## config.mk

```make
export PLATFORM = ihp-sg13g2
export DESIGN_NAME = psram_qspi_ctrl_flat
export DESIGN_NICKNAME = d
export VERILOG_FILES = /design/src/rtl/psram_qspi_ctrl_pkg.sv /design/src/rtl/psram_qspi_ctrl_if.sv /design/src/rtl/psram_qspi_ctrl_nibble_shifter.sv /design/src/rtl/psram_qspi_ctrl.sv /design/src/flat_wrapper.sv
export SDC_FILE = /design/constraint.sdc
export NUM_CORES = 1
export LEC_CHECK = 0
export ABC_AREA = 1
export BUFFER_PORTS_ARGS = -buffer_cell sg13g2_buf_2
export CAP_MARGIN = 10
export CORE_UTILIZATION = 49
export CTS_BUF_LIST = sg13g2_buf_16
export DETAILED_ROUTE_END_ITERATION = 10
export GPL_TIMING_DRIVEN = 0
export PLACE_DENSITY = 0.78
export SLEW_MARGIN = 0
export SYNTH_ARGS = -nofsm -noshare
export SYNTH_HDL_FRONTEND = slang
export SYNTH_HIERARCHICAL = 1
export SYNTH_SLANG_ARGS = --single-unit
```

## constraint.sdc

```tcl
create_clock -name clock -period 4.4 [get_ports clock]
set_input_delay 0.22 -clock clock [delete_from_list [all_inputs] [get_ports clock]]
set_output_delay 0.22 -clock clock [all_outputs]
set_load 0.05 [all_outputs]
```

## src/rtl/psram_qspi_ctrl_pkg.sv

```systemverilog
// Shared opcodes, phase lengths, FSM state encoding and helpers for the QSPI PSRAM controller.
// Used by the controller top, the nibble shifter and the host-side interface.
package psram_qspi_ctrl_pkg;

  localparam int CMD_ADDR_W = 23;
  localparam int SCK_CNT_W  = 4;

  localparam logic [7:0] OP_RSTEN  = 8'h66;
  localparam logic [7:0] OP_RST    = 8'h99;
  localparam logic [7:0] OP_QPIEN  = 8'h35;
  localparam logic [7:0] OP_QREAD  = 8'hEB;
  localparam logic [7:0] OP_QWRITE = 8'h38;

  localparam logic [SCK_CNT_W-1:0] SPI_OP_SCK = 4'd8;
  localparam logic [SCK_CNT_W-1:0] QCMD_SCK   = 4'd2;
  localparam logic [SCK_CNT_W-1:0] ADDR_SCK   = 4'd6;
  localparam logic [SCK_CNT_W-1:0] DATA_SCK   = 4'd8;

  localparam logic [3:0] ST_INIT_WAIT = 4'd0;
  localparam logic [3:0] ST_SPI       = 4'd1;
  localparam logic [3:0] ST_GAP       = 4'd2;
  localparam logic [3:0] ST_IDLE      = 4'd3;
  localparam logic [3:0] ST_CMD       = 4'd4;
  localparam logic [3:0] ST_ADDR      = 4'd5;
  localparam logic [3:0] ST_WAIT      = 4'd6;
  localparam logic [3:0] ST_DATA      = 4'd7;
  localparam logic [3:0] ST_END       = 4'd8;

  typedef struct packed {
    logic                  write;
    logic [CMD_ADDR_W-1:0] addr;
    logic [31:0]           wdata;
  } cmd_t;

  // Wire order on SIO is addr+0 first, so the word goes out byte-reversed.
  function automatic logic [31:0] byte_swap32(input logic [31:0] w);
    return {w[7:0], w[15:8], w[23:16], w[31:24]};
  endfunction

  function automatic logic [7:0] init_opcode(input logic [1:0] step);
    case (step)
      2'd0:    return OP_RSTEN;
      2'd1:    return OP_RST;
      default: return OP_QPIEN;
    endcase
  endfunction

endpackage

```

## src/rtl/psram_qspi_ctrl_if.sv

```systemverilog
// Host-side command/read-data port of the PSRAM controller; requester uses master, controller slave.
// cmd_valid/cmd_ready handshake, single outstanding access, rdata_valid is a one-clock pulse.
interface psram_qspi_ctrl_if;
  import psram_qspi_ctrl_pkg::*;

  logic                  cmd_valid;
  logic                  cmd_ready;
  logic                  cmd_write;
  logic [CMD_ADDR_W-1:0] cmd_address;
  logic [31:0]           cmd_wdata;
  logic                  rdata_valid;
  logic [31:0]           rdata;
  logic                  init_done;

  modport master (
    output cmd_valid, cmd_write, cmd_address, cmd_wdata,
    input  cmd_ready, rdata_valid, rdata, init_done
  );

  modport slave (
    input  cmd_valid, cmd_write, cmd_address, cmd_wdata,
    output cmd_ready, rdata_valid, rdata, init_done
  );

endinterface

```

## src/rtl/psram_qspi_ctrl_nibble_shifter.sv

```systemverilog
// Loadable 32-bit shift register, MSB first, 1-bit (SPI) or 4-bit (QPI) per shift, with SCK down-counter.
// Zero latency: sio_out reflects the register; load wins over shift/tick; no backpressure.
module psram_nibble_shifter
  import psram_qspi_ctrl_pkg::*;
(
  input  logic                 clock,
  input  logic                 reset_n,
  input  logic                 load,
  input  logic [31:0]          load_dat,
  input  logic [SCK_CNT_W-1:0] load_cnt,
  input  logic                 shift,
  input  logic                 tick,
  input  logic                 quad,
  input  logic [3:0]           sio_in,
  output logic [3:0]           sio_out,
  output logic [31:0]          dat,
  output logic                 last
);

  logic [31:0]          sr_q, sr_d;
  logic [SCK_CNT_W-1:0] cnt_q, cnt_d;

  always_comb begin
    sr_d  = sr_q;
    cnt_d = cnt_q;
    if (load) begin
      sr_d  = load_dat;
      cnt_d = load_cnt;
    end else begin
      if (shift) sr_d = quad ? {sr_q[27:0], sio_in} : {sr_q[30:0], 1'b0};
      if (tick && (cnt_q != '0)) cnt_d = cnt_q - 1'b1;
    end
  end

  always_ff @(posedge clock or negedge reset_n) begin
    if (!reset_n) begin
      sr_q  <= '0;
      cnt_q <= '0;
    end else begin
      sr_q  <= sr_d;
      cnt_q <= cnt_d;
    end
  end

  assign sio_out = quad ? sr_q[31:28] : {3'b000, sr_q[31]};
  assign dat     = sr_q;
  assign last    = (cnt_q == 4'd1);

endmodule

```

## src/rtl/psram_qspi_ctrl.sv

```systemverilog
// QSPI PSRAM sequencer: power-up reset/QPI-enable, then single-word QPI reads/writes (SCK = clock/2).
// Write holds CE_n low 32 clocks, read 44; cmd_ready low from handshake until the access has ended.
module psram_qspi_ctrl
  import psram_qspi_ctrl_pkg::*;
#(
  parameter int unsigned INIT_WAIT_CYCLES = 3780,
  parameter int unsigned READ_WAIT_SCK    = 6
) (
  input  logic               clock,
  input  logic               reset_n,
  psram_qspi_ctrl_if.slave   host,
  output logic               psram_ce_n,
  output logic               psram_sck,
  output logic [3:0]         psram_sio_out,
  output logic [3:0]         psram_sio_oe,
  input  logic [3:0]         psram_sio_in
);

  localparam logic [15:0]          INIT_LAST = 16'(INIT_WAIT_CYCLES - 1);
  localparam logic [SCK_CNT_W-1:0] WAIT_SCK  = SCK_CNT_W'(READ_WAIT_SCK);

  logic [3:0]  state_q, state_d;
  logic        ph_q, ph_d;
  logic [1:0]  step_q, step_d;
  logic [15:0] wait_cnt_q, wait_cnt_d;
  logic        init_done_q, init_done_d;
  cmd_t        cmd_q, cmd_d;
  logic [31:0] rdata_q, rdata_d;
  logic        rdata_valid_q, rdata_valid_d;

  logic                 sh_load, sh_shift, sh_tick, sh_last;
  logic [31:0]          sh_ld_dat, sh_dat;
  logic [SCK_CNT_W-1:0] sh_cnt;
  logic [3:0]           sh_out;
  logic                 cmd_ready, rd_data;

  assign cmd_ready = (state_q == ST_IDLE) && init_done_q;
  assign rd_data   = (state_q == ST_DATA) && !cmd_q.write;

  always_comb begin
    state_d       = state_q;
    ph_d          = 1'b0;
    step_d        = step_q;
    wait_cnt_d    = wait_cnt_q;
    init_done_d   = init_done_q;
    cmd_d         = cmd_q;
    rdata_d       = rdata_q;
    rdata_valid_d = 1'b0;
    sh_load       = 1'b0;
    sh_ld_dat     = '0;
    sh_cnt        = '0;
    sh_shift      = 1'b0;
    sh_tick       = 1'b0;

    case (state_q)
      ST_INIT_WAIT: begin
        if (wait_cnt_q == INIT_LAST) begin
          state_d   = ST_SPI;
          step_d    = 2'd0;
          sh_load   = 1'b1;
          sh_ld_dat = {init_opcode(2'd0), 24'h0};
          sh_cnt    = SPI_OP_SCK;
        end else begin
          wait_cnt_d = wait_cnt_q + 16'd1;
        end
      end
      ST_GAP: begin
        if (wait_cnt_q == 16'd1) begin
          if (step_q == 2'd2) begin
            state_d     = ST_IDLE;
            init_done_d = 1'b1;
          end else begin
            state_d   = ST_SPI;
            step_d    = step_q + 2'd1;
            sh_load   = 1'b1;
            sh_ld_dat = {init_opcode(step_q + 2'd1), 24'h0};
            sh_cnt    = SPI_OP_SCK;
          end
        end else begin
          wait_cnt_d = wait_cnt_q + 16'd1;
        end
      end
      ST_IDLE: begin
        if (host.cmd_valid && cmd_ready) begin
          cmd_d.write = host.cmd_write;
          cmd_d.addr  = host.cmd_address & ~23'd3;
          cmd_d.wdata = host.cmd_wdata;
          state_d     = ST_CMD;
          sh_load     = 1'b1;
          sh_ld_dat   = {(host.cmd_write ? OP_QWRITE : OP_QREAD), 24'h0};
          sh_cnt      = QCMD_SCK;
        end
      end
      ST_END: begin
        if (wait_cnt_q == 16'd1) state_d = ST_IDLE;
        else                     wait_cnt_d = wait_cnt_q + 16'd1;
      end
      ST_SPI, ST_CMD, ST_ADDR, ST_WAIT, ST_DATA: begin
        ph_d = ~ph_q;
        if (!ph_q) begin
          // Read nibbles are captured on the edge that raises SCK.
          sh_shift = rd_data;
        end else if (!sh_last) begin
          sh_tick  = 1'b1;
          sh_shift = (state_q != ST_WAIT) && !rd_data;
        end else begin
          case (state_q)
            ST_SPI: begin
              state_d    = ST_GAP;
              wait_cnt_d = '0;
            end
            ST_CMD: begin
              state_d   = ST_ADDR;
              sh_load   = 1'b1;
              sh_ld_dat = {1'b0, cmd_q.addr, 8'h00};
              sh_cnt    = ADDR_SCK;
            end
            ST_ADDR: begin
              sh_load = 1'b1;
              if (cmd_q.write) begin
                state_d   = ST_DATA;
                sh_ld_dat = byte_swap32(cmd_q.wdata);
                sh_cnt    = DATA_SCK;
              end else begin
                state_d = ST_WAIT;
                sh_cnt  = WAIT_SCK;
              end
            end
            ST_WAIT: begin
              state_d = ST_DATA;
              sh_load = 1'b1;
              sh_cnt  = DATA_SCK;
            end
            default: begin
              state_d    = ST_END;
              wait_cnt_d = '0;
              if (!cmd_q.write) begin
                rdata_d       = byte_swap32(sh_dat);
                rdata_valid_d = 1'b1;
              end
            end
          endcase
        end
      end
      default: state_d = ST_INIT_WAIT;
    endcase
  end

  always_ff @(posedge clock or negedge reset_n) begin
    if (!reset_n) begin
      state_q       <= ST_INIT_WAIT;
      ph_q          <= 1'b0;
      step_q        <= 2'd0;
      wait_cnt_q    <= '0;
      init_done_q   <= 1'b0;
      cmd_q         <= '0;
      rdata_q       <= '0;
      rdata_valid_q <= 1'b0;
    end else begin
      state_q       <= state_d;
      ph_q          <= ph_d;
      step_q        <= step_d;
      wait_cnt_q    <= wait_cnt_d;
      init_done_q   <= init_done_d;
      cmd_q         <= cmd_d;
      rdata_q       <= rdata_d;
      rdata_valid_q <= rdata_valid_d;
    end
  end

  psram_nibble_shifter u_shifter (
    .clock    (clock),
    .reset_n  (reset_n),
    .load     (sh_load),
    .load_dat (sh_ld_dat),
    .load_cnt (sh_cnt),
    .shift    (sh_shift),
    .tick     (sh_tick),
    .quad     (state_q != ST_SPI),
    .sio_in   (psram_sio_in),
    .sio_out  (sh_out),
    .dat      (sh_dat),
    .last     (sh_last)
  );

  always_comb begin
    psram_sio_oe = 4'b0000;
    if (state_q == ST_SPI) psram_sio_oe = 4'b0001;
    else if ((state_q == ST_CMD) || (state_q == ST_ADDR) ||
             ((state_q == ST_DATA) && cmd_q.write)) psram_sio_oe = 4'b1111;
  end

  assign psram_ce_n    = !(state_q inside {ST_SPI, ST_CMD, ST_ADDR, ST_WAIT, ST_DATA});
  assign psram_sck     = ph_q;
  assign psram_sio_out = sh_out & psram_sio_oe;

  assign host.cmd_ready   = cmd_ready;
  assign host.init_done   = init_done_q;
  assign host.rdata_valid = rdata_valid_q;
  assign host.rdata       = rdata_q;

endmodule

```

## src/flat_wrapper.sv

```systemverilog
// flat-port wrapper written by rule: the top's interface ports become plain ports
module psram_qspi_ctrl_flat import psram_qspi_ctrl_pkg::*;
#(
  parameter int unsigned INIT_WAIT_CYCLES = 3780,
  parameter int unsigned READ_WAIT_SCK    = 6
)
  (clock, reset_n, psram_ce_n, psram_sck, psram_sio_out, psram_sio_oe, psram_sio_in, host_cmd_valid, host_cmd_write, host_cmd_address, host_cmd_wdata, host_cmd_ready, host_rdata_valid, host_rdata, host_init_done);
  psram_qspi_ctrl_if host_i ();
  input  logic clock;
  input  logic reset_n;
  output logic psram_ce_n;
  output logic psram_sck;
  output logic [3:0] psram_sio_out;
  output logic [3:0] psram_sio_oe;
  input  logic [3:0] psram_sio_in;
  input wire logic [$bits(host_i.cmd_valid)-1:0] host_cmd_valid;
  input wire logic [$bits(host_i.cmd_write)-1:0] host_cmd_write;
  input wire logic [$bits(host_i.cmd_address)-1:0] host_cmd_address;
  input wire logic [$bits(host_i.cmd_wdata)-1:0] host_cmd_wdata;
  output wire logic [$bits(host_i.cmd_ready)-1:0] host_cmd_ready;
  output wire logic [$bits(host_i.rdata_valid)-1:0] host_rdata_valid;
  output wire logic [$bits(host_i.rdata)-1:0] host_rdata;
  output wire logic [$bits(host_i.init_done)-1:0] host_init_done;
  assign host_i.cmd_valid = host_cmd_valid;
  assign host_i.cmd_write = host_cmd_write;
  assign host_i.cmd_address = host_cmd_address;
  assign host_i.cmd_wdata = host_cmd_wdata;
  assign host_cmd_ready = host_i.cmd_ready;
  assign host_rdata_valid = host_i.rdata_valid;
  assign host_rdata = host_i.rdata;
  assign host_init_done = host_i.init_done;
  psram_qspi_ctrl #(.INIT_WAIT_CYCLES(INIT_WAIT_CYCLES), .READ_WAIT_SCK(READ_WAIT_SCK)) u_core (.clock(clock), .reset_n(reset_n), .host(host_i), .psram_ce_n(psram_ce_n), .psram_sck(psram_sck), .psram_sio_out(psram_sio_out), .psram_sio_oe(psram_sio_oe), .psram_sio_in(psram_sio_in));
endmodule
```

==> impl_results.md, run 1 <==
* Ys Warns at 5
* Global Route Usage Sum at 0.0944
* Seq cells post-synth at 147
* Tapcell Cnt at 0
* Vias per std cell at 6.22
* Max-fanout violation count at 1
* Vias in the first global route at 6200
* Critical Path Start: u_core/state_q[1]
* Clk root buf: buf_16
* TritonCTS Buffers at 49
* # rows at 42
* Achievable Freq at 401 MHz
* Placed inst area at 14500 um^2
* Clk pin slew, worst setup/hold paths at 20 ps
* Hold Startpoint: host_cmd_address[7]
* Top FF cell, synth: dfrbpq_1
* Synth cell count leaders: 147 x dfrbpq_1, 111 x nand2_1, 77 x o21ai_1
* Clock Power Share at 0.363
* Synth top area cells: dfrbpq_1 55%, mux2_1 10%, nand2_1 6.1%
* Metal4 usage at 0.00269
* Largest net degree at the start of global routing at 17
* NumNets Final at 1031
* Drc violations at 0
* Hold Fails Final Rpt at 0
* Core Area at 25900 um^2
* CP required at 4550 ps
* DRT Pass-1 Iters at 5
* GRT overflow at 0
* Sequential power share at 0.416
* Die X at 199 um
* Peak supply drop at 0.0189 V
* Crit Path Category: reg -> reg
* Antenna cells at 0
* Setup slack after layout at 1900 ps
* Placed wire-length estimate at 20800 um
* Post-DR wirelength/cell at 28.1 um
* HP Class: in -> reg
* H-tree depth at 5
* Hold depth at 3
* Cts-stage hold buffer count at 0
* Register area share after synthesis at 0.550
* Die height at 199 um
* Final core occ at 0.647
* Global-route wire length before repair at 42300 um
* Post-Syn Area per Cell at 17.4 um^2
* CTS tree: built
* Slew Viols, Final at 0
* Io pins at 108
* Final instance area at 16800 um^2
* Fin Hold WS at 119 ps
* Top-area cell type share of the netlist area at 0.550
* Worst-case clock buffer depth at 3
* Antenna viol nets, final at 0
* Slew @ Worst Pin at 277 ps
* Fin crit period at 2500 ps
* Max-cap violations at 0
* Setup crit end kind: register
* Most frequent cell after synthesis: dfrbpq_1
* CTS resizes at 0
* Full die area at 39400 um^2
* Failing checks: max-fanout violations
* Normalized max-slew margin at 0.890
* Final Non-Filler Cells at 979
* Via count at 6091
* Pleak at 718 nW
* Initial drt markers at 411
* Net switching fraction of the power at 0.254
* Final period utilization at 0.567
* Grt Metal2 use at 0.225
* Largest fanout on the critical path at 8
* IO buf count at 105
* Cell Pwr Density at 358 nW/um^2
* Pwr Total at 6.01 mW
* CTS Sinks at 147
* DP Cell Count at 917
* Ratio of cells with drive above 1 in the final layout at 0.209
* Metal3 GRT Util at 0.157
* RR Startpoint: u_core/state_q[1]
* Drt total wl at 27500 um
* Switching Power at 1.53 mW
* Post-CTS setup-driven buffer insertion count at 0
* Initial Util at 0.506
* Global routing's busiest layer: Metal2
* Skew final at 7.20 ps
* Final setup vio count at 0
* Worst skew pair latency at 290 ps
* Cells on worst reg2reg path at 20
* Area delta synth->final at 27.9%
* Arr. time, crit path at 2650 ps
* Critical Path Source Type: register
* Synth Net Count at 818
* RePlAce Congestion at 0.527
* Pre-CTS setup slack at 1970 ps
* Internal Pwr Total at 4.48 mW
* Post-synth cell types at 33
* Setup TNS Final at 0 ps
* Initial antenna violation count at 0
* Post-synth top area cell: dfrbpq_1
* Syn Std Cell Area at 13100 um^2
* RSZ-0062 raised after global routing: false
* Outcome: finished, violations left
* Combinational Power Share at 0.222
* Post-Syn Instances at 755
[flip-flops by register name, summed over array words and instances (netlist names)]
signal                   flops
u_core/cmd_q                54
u_core/host.init_done        1
u_core/host.rdata           32
u_core/host.rdata_valid      1
u_core/psram_sck             1
u_core/state_q               4
u_core/step_q                2
u_core/u_shifter/cnt_q       4
u_core/u_shifter/dat        32
u_core/wait_cnt_q           16
[cell type report]
type | count | area (um^2)
Clock inverter | 13 | 70.8
Timing Repair Buffer | 162 | 1370
Buffer | 38 | 472
Tie cell | 1 | 7.26
Fill cell | 1215 | 9140
Multi-Input combinational cell | 493 | 4970
Sequential cell | 147 | 7200
Inverter | 76 | 455
Clock buffer | 49 | 2220
[power by group through the flow]
stage,combinational (mW),clock [mW],sequential (mW)
2_1_floorplan,0.939,0,2.46
3_3_place_gp,1.21,0,2.51
3_5_place_dp,1.29,0,2.51
4_1_cts,1.31,2.19,2.50
5_1_grt,1.45,2.26,2.53
6_report,1.33,2.18,2.50
[routing by layer]
metal	part of all wire	wire, um
Metal2	0.49	13500
Metal3	0.46	12700
Metal4	0.047	1290
Metal5	0.00098	27
[cells by family after synthesis]
group,Yosys count,share of synthesized area
AOI/OAI and AO/OA,146,0.107
xor gates and xnor gates,2,0.00222
buffers and inverters,114,0.0708
DFF,147,0.550
muxes,72,0.0997
other,1,0.000554
and+or+nand+nor,273,0.170
[path summary, 6_finish.rpt]
| path | end | slack (ps) |
|---|---|---|
| max | u_core/u_shifter/dat[25] | 1900 |
| min | u_core/cmd_q[39] | 120 |
| max reg2reg | u_core/u_shifter/dat[25] | 1900 |
| min reg2reg | u_core/cmd_q[39] | 290 |
| max in group asynchronous | u_core/u_shifter/dat[31] | 3150 |
| min in group asynchronous | u_core/u_shifter/cnt_q[2] | 450 |
[cells in the final DEF (no fill, tap or decap)]
master and count:
inv_4 2, a21oi_2 1, and2_1 4, a21o_1 3, nor4_1 3, nor2b_2 3
buf_16 51, inv_1 82, a22oi_1 32, nor2_2 7, nor3_2 2, buf_1 73
nor2b_1 16, dfrbpq_1 147, a221oi_1 2, nand4_1 2, buf_2 118, xnor2_1 2
nor3_1 18, buf_8 5, nor2_1 65, o21ai_1 77, nand2b_2 1, inv_8 2
nand2b_1 1, nand2_1 111, inv_2 3, a21oi_1 31, tielo 1, nand2_2 8
nand3_1 32, mux2_1 72, buf_4 2
[worst max-delay path, stage by stage (launching register included)]
cell and delay [ps]:
dfrbpq_1 200, buf_16 90, nand2_1 50, inv_1 50, nand2_1 50, nor2_1 60
nand2_1 60, buf_1 140, buf_1 220, inv_1 80, a21oi_1 110, nand2_1 230
inv_8 50, buf_1 170, nand2_2 110, buf_1 200, inv_4 50, buf_8 70
buf_1 170, o21ai_1 90, o21ai_1 100
No activity file was read; power rests on OpenSTA's default activity.
==> inputs of run 2 (changes only) <==
- ABC_AREA: 1 -> 0
- PLACE_DENSITY: 0.78 -> 0.81
- clock period: 4.4 -> 2.25 ns (I/O delays scaled with it)
==> run 2 against run 1 <==
Effect of this change: the run still ends with max-fanout violations unresolved; sequential power increased by 41%; clock skew increased by 13 ps; sequential cell count unchanged; clock-buffer cell count unchanged; worst hold slack got worse by 86 ps; total power increased by 32%; largest cell class unchanged.
==> impl_results.md, run 2 <==
* Outcome: finished, violations left
* Failing checks: max-fanout violations
* Largest register FFs at 54
* Critical path cell sequence: buf_2 -> buf_2 -> nand2_2 -> nor4_1 -> buf_2 -> buf_2 -> buf_2 -> buf_4 -> a21oi_1 -> nand2_1 -> buf_4 -> buf_2 -> buf_4 -> buf_1 -> nand2_1 -> o21ai_1
* Achievable Freq at 466 MHz
* Synth top area cells: dfrbpq_1 51%, mux2_1 14%, o21ai_1 4.0%
* Top-area cell type share of the netlist area at 0.506
* Worst skew pair latency at 290 ps
* Final setup vio count at 0
* Peak supply drop at 0.00793 V
* Post-Syn Instances at 752
* Commonest non-fill, non-tap cell in the layout: dfrbpq_1
* DP Cell Count at 929
* Reg2Reg Setup Slack at 100 ps
* Full die area at 42200 um^2
* Hold depth at 2
* Pre-CTS setup slack at -299 ps
* Most flops, register: u_core/cmd_q
* Cells on worst reg2reg path at 16
* Pleak at 777 nW
* Normalized max-slew margin at 0.848
* Ys Warns at 5
* RePlAce Congestion at 0.514
* Setup slack after layout at 103 ps
* Synth Net Count at 815
* Core Area at 28300 um^2
* Critical Path Source Type: register
* Pwr Total at 7.95 mW
* H-tree depth at 5
* Largest net degree at the start of global routing at 17
* Max-cap violations at 0
* Vias in the first global route at 6749
* Tapcell Cnt at 0
* Crit Reg-Reg Endpoint: u_core/u_shifter/dat[11]
* Post-synthesis compound-gate area fraction at 0.109
* Post-Syn Area per Cell at 18.9 um^2
* NumNets Final at 1099
* Top FF cell, synth: dfrbpq_1
* CTS Sinks at 147
* Initial drt markers at 432
* Largest fanout on the critical path at 8
* Global-route wire length before repair at 47100 um
* IO buf count at 105
* Clk root buf: buf_16
* Max-fanout violation count at 1
* Most frequent cells in the layout: 147 x dfrbpq_1, 136 x buf_2, 112 x mux2_1
* Vias per std cell at 6.33
* TritonCTS Buffers at 49
* Final instance area at 18900 um^2
* Cell Pwr Density at 421 nW/um^2
* # rows at 44
* DRT Pass-1 Iters at 5
* Post-synth top area cell: dfrbpq_1
* Worst-case clock buffer depth at 3
* Ratio of cells with drive above 1 in the final layout at 0.240
* Skew final at 20.1 ps
* Worst path max stage delay at 180 ps
* Die X at 205 um
* Clk pin slew, worst setup/hold paths at 20 ps
* Antenna cells at 0
* Syn Std Cell Area at 14200 um^2
* Final Non-Filler Cells at 1047
* Slew @ Worst Pin at 382 ps
* Final period utilization at 0.954
* Post-synth cell types at 36
* Placed inst area at 15700 um^2
* Placed wire-length estimate at 22400 um
* GRT overflow at 0
* Antenna viol nets, final at 0
* Most frequent cell after synthesis: dfrbpq_1
* CTS tree: built
* Hold Fails Final Rpt at 0
* Initial antenna violation count at 0
* Crit Path Category: reg -> reg
* HP Class: in -> reg
* Area delta synth->final at 32.7%
* Mux share of post-synthesis cell area at 0.151
* Seq cells post-synth at 147
* Arr. time, crit path at 2310 ps
* Fin Hold WS at 32.3 ps
* Fin crit period at 2150 ps
* Drc violations at 0
* Io pins at 108
* Hold EP: u_core/cmd_q[6]
* Setup crit end kind: register
* Xor/xnor cell area share of the yosys netlist at 0.00102
* Initial Util at 0.504
* Hold Startpoint: host_cmd_wdata[6]
* Register area share after synthesis at 0.506
* Synth cell count leaders: 147 x dfrbpq_1, 112 x mux2_1, 63 x o21ai_1
* Slew Viols, Final at 0
* Area share of and/or/nand/nor cells after synthesis at 0.158
* CP required at 2410 ps
* CP most frequent cell: buf_2
* Slowest-stage cell, CP: dfrbpq_1
* RR Startpoint: u_core/state_q[1]
* Via count at 6627
* Post-DR wirelength/cell at 30.5 um
* Die height at 205 um
* Largest family of logic cells by synthesized area: simple AND/OR/NAND/NOR gates
* Global Route Usage Sum at 0.0976
* Drt total wl at 31900 um
* RSZ-0062 raised after global routing: false
[run 2: cell types whose count changed in the layout (fill, tap and decap cells not counted), sizes merged, moves of 14 or more]
cell | before | now
nor2b | 19 | 44
a21oi | 32 | 50
o21ai | 77 | 63
nor2 | 72 | 22
dlygate4sd3 | 0 | 48
mux2 | 72 | 118
nand2 | 119 | 55
buf | 249 | 296
nand3 | 32 | 13
inv | 89 | 46
and2 | 4 | 27
[run 2: stage by stage]
step | util | setup TNS [ps]
2_1_floorplan | - | 0
6_report | 0.668 | 0
5_1_grt | 0.668 | 0
3_3_place_gp | 0.537 | 0
3_5_place_dp | 0.556 | -8400
4_1_cts | 0.653 | 0
[run 2: how the worst max path moves through the flow]
| stage | from | to | slack [ps] | depth (start not counted) |
|---|---|---|---|---|
| finish | u_core/state_q[1] | u_core/u_shifter/dat[11] | 100 | 16 |
| global route | u_core/state_q[2] | u_core/u_shifter/dat[25] | 10 | 14 |
| CTS | u_core/state_q[1] | u_core/u_shifter/dat[15] | 5 | 16 |
| detailed placement | u_core/state_q[1] | u_core/u_shifter/dat[16] | -300 | 16 |
| global placement | reset_n | u_core/host.rdata_valid | 100 | 1 |
| floorplan | u_core/state_q[0] | psram_sio_out[0] | 630 | 7 |
[run 2: area by class of cell]
class	count	area, um^2
Fill cell	1218	9380
Sequential cell	147	7200
Multi-Input combinational cell	509	5980
Timing Repair Buffer	233	2340
Clock buffer	49	2220
Buffer	62	876
Inverter	33	180
Clock inverter	13	70.8
Tie cell	1	7.26
[run 2: cell families after synthesis]
| family | count (synthesis) |
|---|---|
| AND/OR/NAND/NOR | 244 |
| flip-flops | 147 |
| AO/OA/AOI/OAI | 146 |
| multiplexers | 118 |
| buffers and inverters | 95 |
| XOR/XNOR | 1 |
| other | 1 |
[run 2: repair_timing]
| action | CTS | global route |
|---|---|---|
| setup buffers | 0 | 8 |
| hold buffers | 27 | 21 |
| gates cloned | 0 | 0 |
| endpoints found under the hold margin | 27 | 21 |
| endpoints found under the setup margin | 40 | 35 |
| pin swaps | 0 | 3 |
| gates resized for setup | 7 | 8 |
[run 2: where the power goes]
| group | switching, mW | total (mW) | internal, mW |
|---|---|---|---|
| Sequential | 0.000480 | 3.52 | 3.52 |
| Combinational | 0.0619 | 0.142 | 0.0796 |
| Clock | 1.11 | 4.28 | 3.17 |
[run 2: worst max-delay path: cells and delay by family, from the launching register on]
family	cells	cell delay, ps
compound gates	2	110
simple gates	4	420
flops	1	180
buf+inv	10	1310
[run 2: metal layers]
| layer | wire, um | track usage | vias up |
|---|---|---|---|
| Metal1 | - | - | 3325 |
| Metal2 | 16300 | 0.235 | 3082 |
| Metal3 | 14400 | 0.161 | 220 |
| Metal4 | 1210 | 0.00243 | 0 |
| Metal5 | 0 | 0 | - |
==> inputs of run 3 (changes only) <==
- CORE_UTILIZATION: 49 -> 35
- PLACE_DENSITY: 0.81 -> 0.62
==> run 3 against run 2 <==
Effect of this change: design area down 0.71%; via count down 5.1%; clock-buffer cell count unchanged; highest routed layer is now Metal5; critical path depth down 3; non-clock buffer count down 10; routed wire length down 1.7%; final cell count down 0.96%; combinational power down 8%; the run still ends with max-fanout violations unresolved; sequential cell count unchanged.
==> impl_results.md, run 3 (synthesis results as in run 2) <==
* # rows at 52
* Sequential power share at 0.444
* Vias in the first global route at 6768
* Core Area at 39500 um^2
* Skew final at 10.1 ps
* Clk pin slew, worst setup/hold paths at 20 ps
* Switching Power at 1.18 mW
* Pleak at 1460 nW
* Peak supply drop at 0.00824 V
* Critical path cell sequence: buf_8 -> buf_1 -> nor4_1 -> nand3_1 -> nor4_1 -> nor2_1 -> nand2_1 -> buf_4 -> buf_2 -> buf_4 -> buf_1 -> nand2_1 -> o21ai_1
* Critical Path Source Type: register
* Initial antenna violation count at 0
* Tapcell Cnt at 0
* Setup slack after layout at 107 ps
* Slew Viols, Final at 0
* Net switching fraction of the power at 0.148
* Achievable Freq at 467 MHz
* NumNets Final at 1089
* Pre-CTS setup slack at -368 ps
* TritonCTS Buffers at 49
* Metal4 WL at 601 um
* Fin crit period at 2140 ps
* Final setup vio count at 0
* Initial Util at 0.360
* Global-route wire length before repair at 47100 um
* DP Cell Count at 928
* Largest fanout on the critical path at 8
* Slowest-stage cell, CP: nor4_1
* IO buf count at 105
* Post-DR wirelength/cell at 30.2 um
* Final core occ at 0.474
* DRT Pass-1 Iters at 4
* RSZ-0062 raised after global routing: false
* CP top delay family: simple AND/OR/NAND/NOR gates
* Drt total wl at 31300 um
* H-tree depth at 5
* Setup crit end kind: register
* Largest net degree at the start of global routing at 17
* Combinational Power Share at 0.017
* Vias per std cell at 6.06
* Arr. time, crit path at 2300 ps
* Buf+Inv Stages, Crit Path at 6
* Die X at 237 um
* Crit Path Category: reg -> reg
* Global Route Usage Sum at 0.0741
* Full die area at 56000 um^2
* Final Non-Filler Cells at 1037
* Worst-case clock buffer depth at 3
* Wl on Metal2 at 15000 um
* Worst path max stage delay at 290 ps
* Ratio of cells with drive above 1 in the final layout at 0.242
* Cell Pwr Density at 423 nW/um^2
* Most flops, register: u_core/cmd_q
* Most frequent cells in the layout: 147 x dfrbpq_1, 135 x buf_2, 112 x mux2_1
* Fin Hold WS at 23.8 ps
* Max-cap violations at 0
* Normalized max-slew margin at 0.875
* GRT overflow at 0
* Failing checks: max-fanout violations
* CTS tree: built
* Placed wire-length estimate at 23900 um
* Outcome: finished, violations left
* Drc violations at 0
* Io pins at 108
* CTS Sinks at 147
* Clk root buf: buf_16
* Clock Power Share at 0.540
* CP required at 2410 ps
* Commonest non-fill, non-tap cell in the layout: dfrbpq_1
* Final period utilization at 0.953
* Initial drt markers at 324
* Worst skew pair latency at 290 ps
* Antenna viol nets, final at 0
* RePlAce Congestion at 0.516
* Hold Fails Final Rpt at 0
* Area delta synth->final at 31.7%
* Slew @ Worst Pin at 313 ps
* Internal Pwr Total at 6.76 mW
* Antenna cells at 0
* Max-fanout violation count at 1
* Largest register FFs at 54
* HP Class: in -> reg
* Via count at 6289
* Die height at 237 um
* Routed wl Metal3 at 15700 um
==> run 3: stage by stage <==
stage | instance area (um^2) | power, mW | setup TNS, ps
after global routing | 18700 | 8.12 | 0
final | 18700 | 7.94 | 0
after floorplan | 14200 | 3.55 | 0
after detailed placement | 15700 | 3.63 | -11390
after global placement | 15200 | 3.63 | 0
after CTS | 18700 | 7.97 | 0
==> run 3: cell type report <==
class | count | area [um^2]
multi-input cells | 509 | 5980
fillers | 2236 | 20800
plain buffers | 62 | 876
repair buffers | 223 | 2210
clock inverters | 13 | 70.8
flip-flops and latches | 147 | 7200
clock buffers | 49 | 2220
inverters | 33 | 180
tie cells | 1 | 7.26
==> run 3: worst reg2reg max path, stage delays in order, from the launching register on <==
cell	delay, ps
dfrbpq_1	170
buf_8	70
buf_1	130
nor4_1	290
nand3_1	220
nor4_1	250
nor2_1	120
nand2_1	60
buf_4	90
buf_2	160
buf_4	140
buf_1	150
nand2_1	110
o21ai_1	50
==> run 3: repair_timing <==
item / in CTS / in global routing
setup buffers: 0 / 6
endpoints found under the hold margin: 39 / 2
resized for setup: 8 / 8
pin swaps: 0 / 2
setup endpoints to repair: 40 / 36
hold buffers: 39 / 2
==> run 3: power groups by stage <==
stage / Sequential (mW) / Clock, mW / Combinational [mW]
finish: 3.52 / 4.29 / 0.131
global route: 3.52 / 4.45 / 0.142
detailed placement: 3.55 / 0 / 0.0876
global placement: 3.56 / 0 / 0.0743
floorplan: 3.55 / 0 / 0.00391
CTS: 3.52 / 4.32 / 0.130
==> run 3: path summary, 6_finish.rpt <==
path | startpoint | to | slack, ps | cells after the start
worst max-delay path | u_core/wait_cnt_q[10] | u_core/u_shifter/dat[12] | 110 | 13
worst min-delay path | host_cmd_wdata[6] | u_core/cmd_q[6] | 20 | 2
worst max register to register | u_core/wait_cnt_q[10] | u_core/u_shifter/dat[12] | 110 | 13
worst min register to register | u_core/host.rdata[0] | u_core/host.rdata[0] | 310 | 1
max in group asynchronous | reset_n | u_core/cmd_q[45] | 1220 | 5
min in group asynchronous | reset_n | u_core/wait_cnt_q[7] | 250 | 2
==> run 3: routing by layer <==
metal | vias up | track usage | part of all wire
Metal3 | 108 | 0.134 | 0.50
Metal5 | - | 0 | 0.00064
Metal2 | 2869 | 0.165 | 0.48
Metal1 | 3310 | - | -
Metal4 | 2 | 0 | 0.019
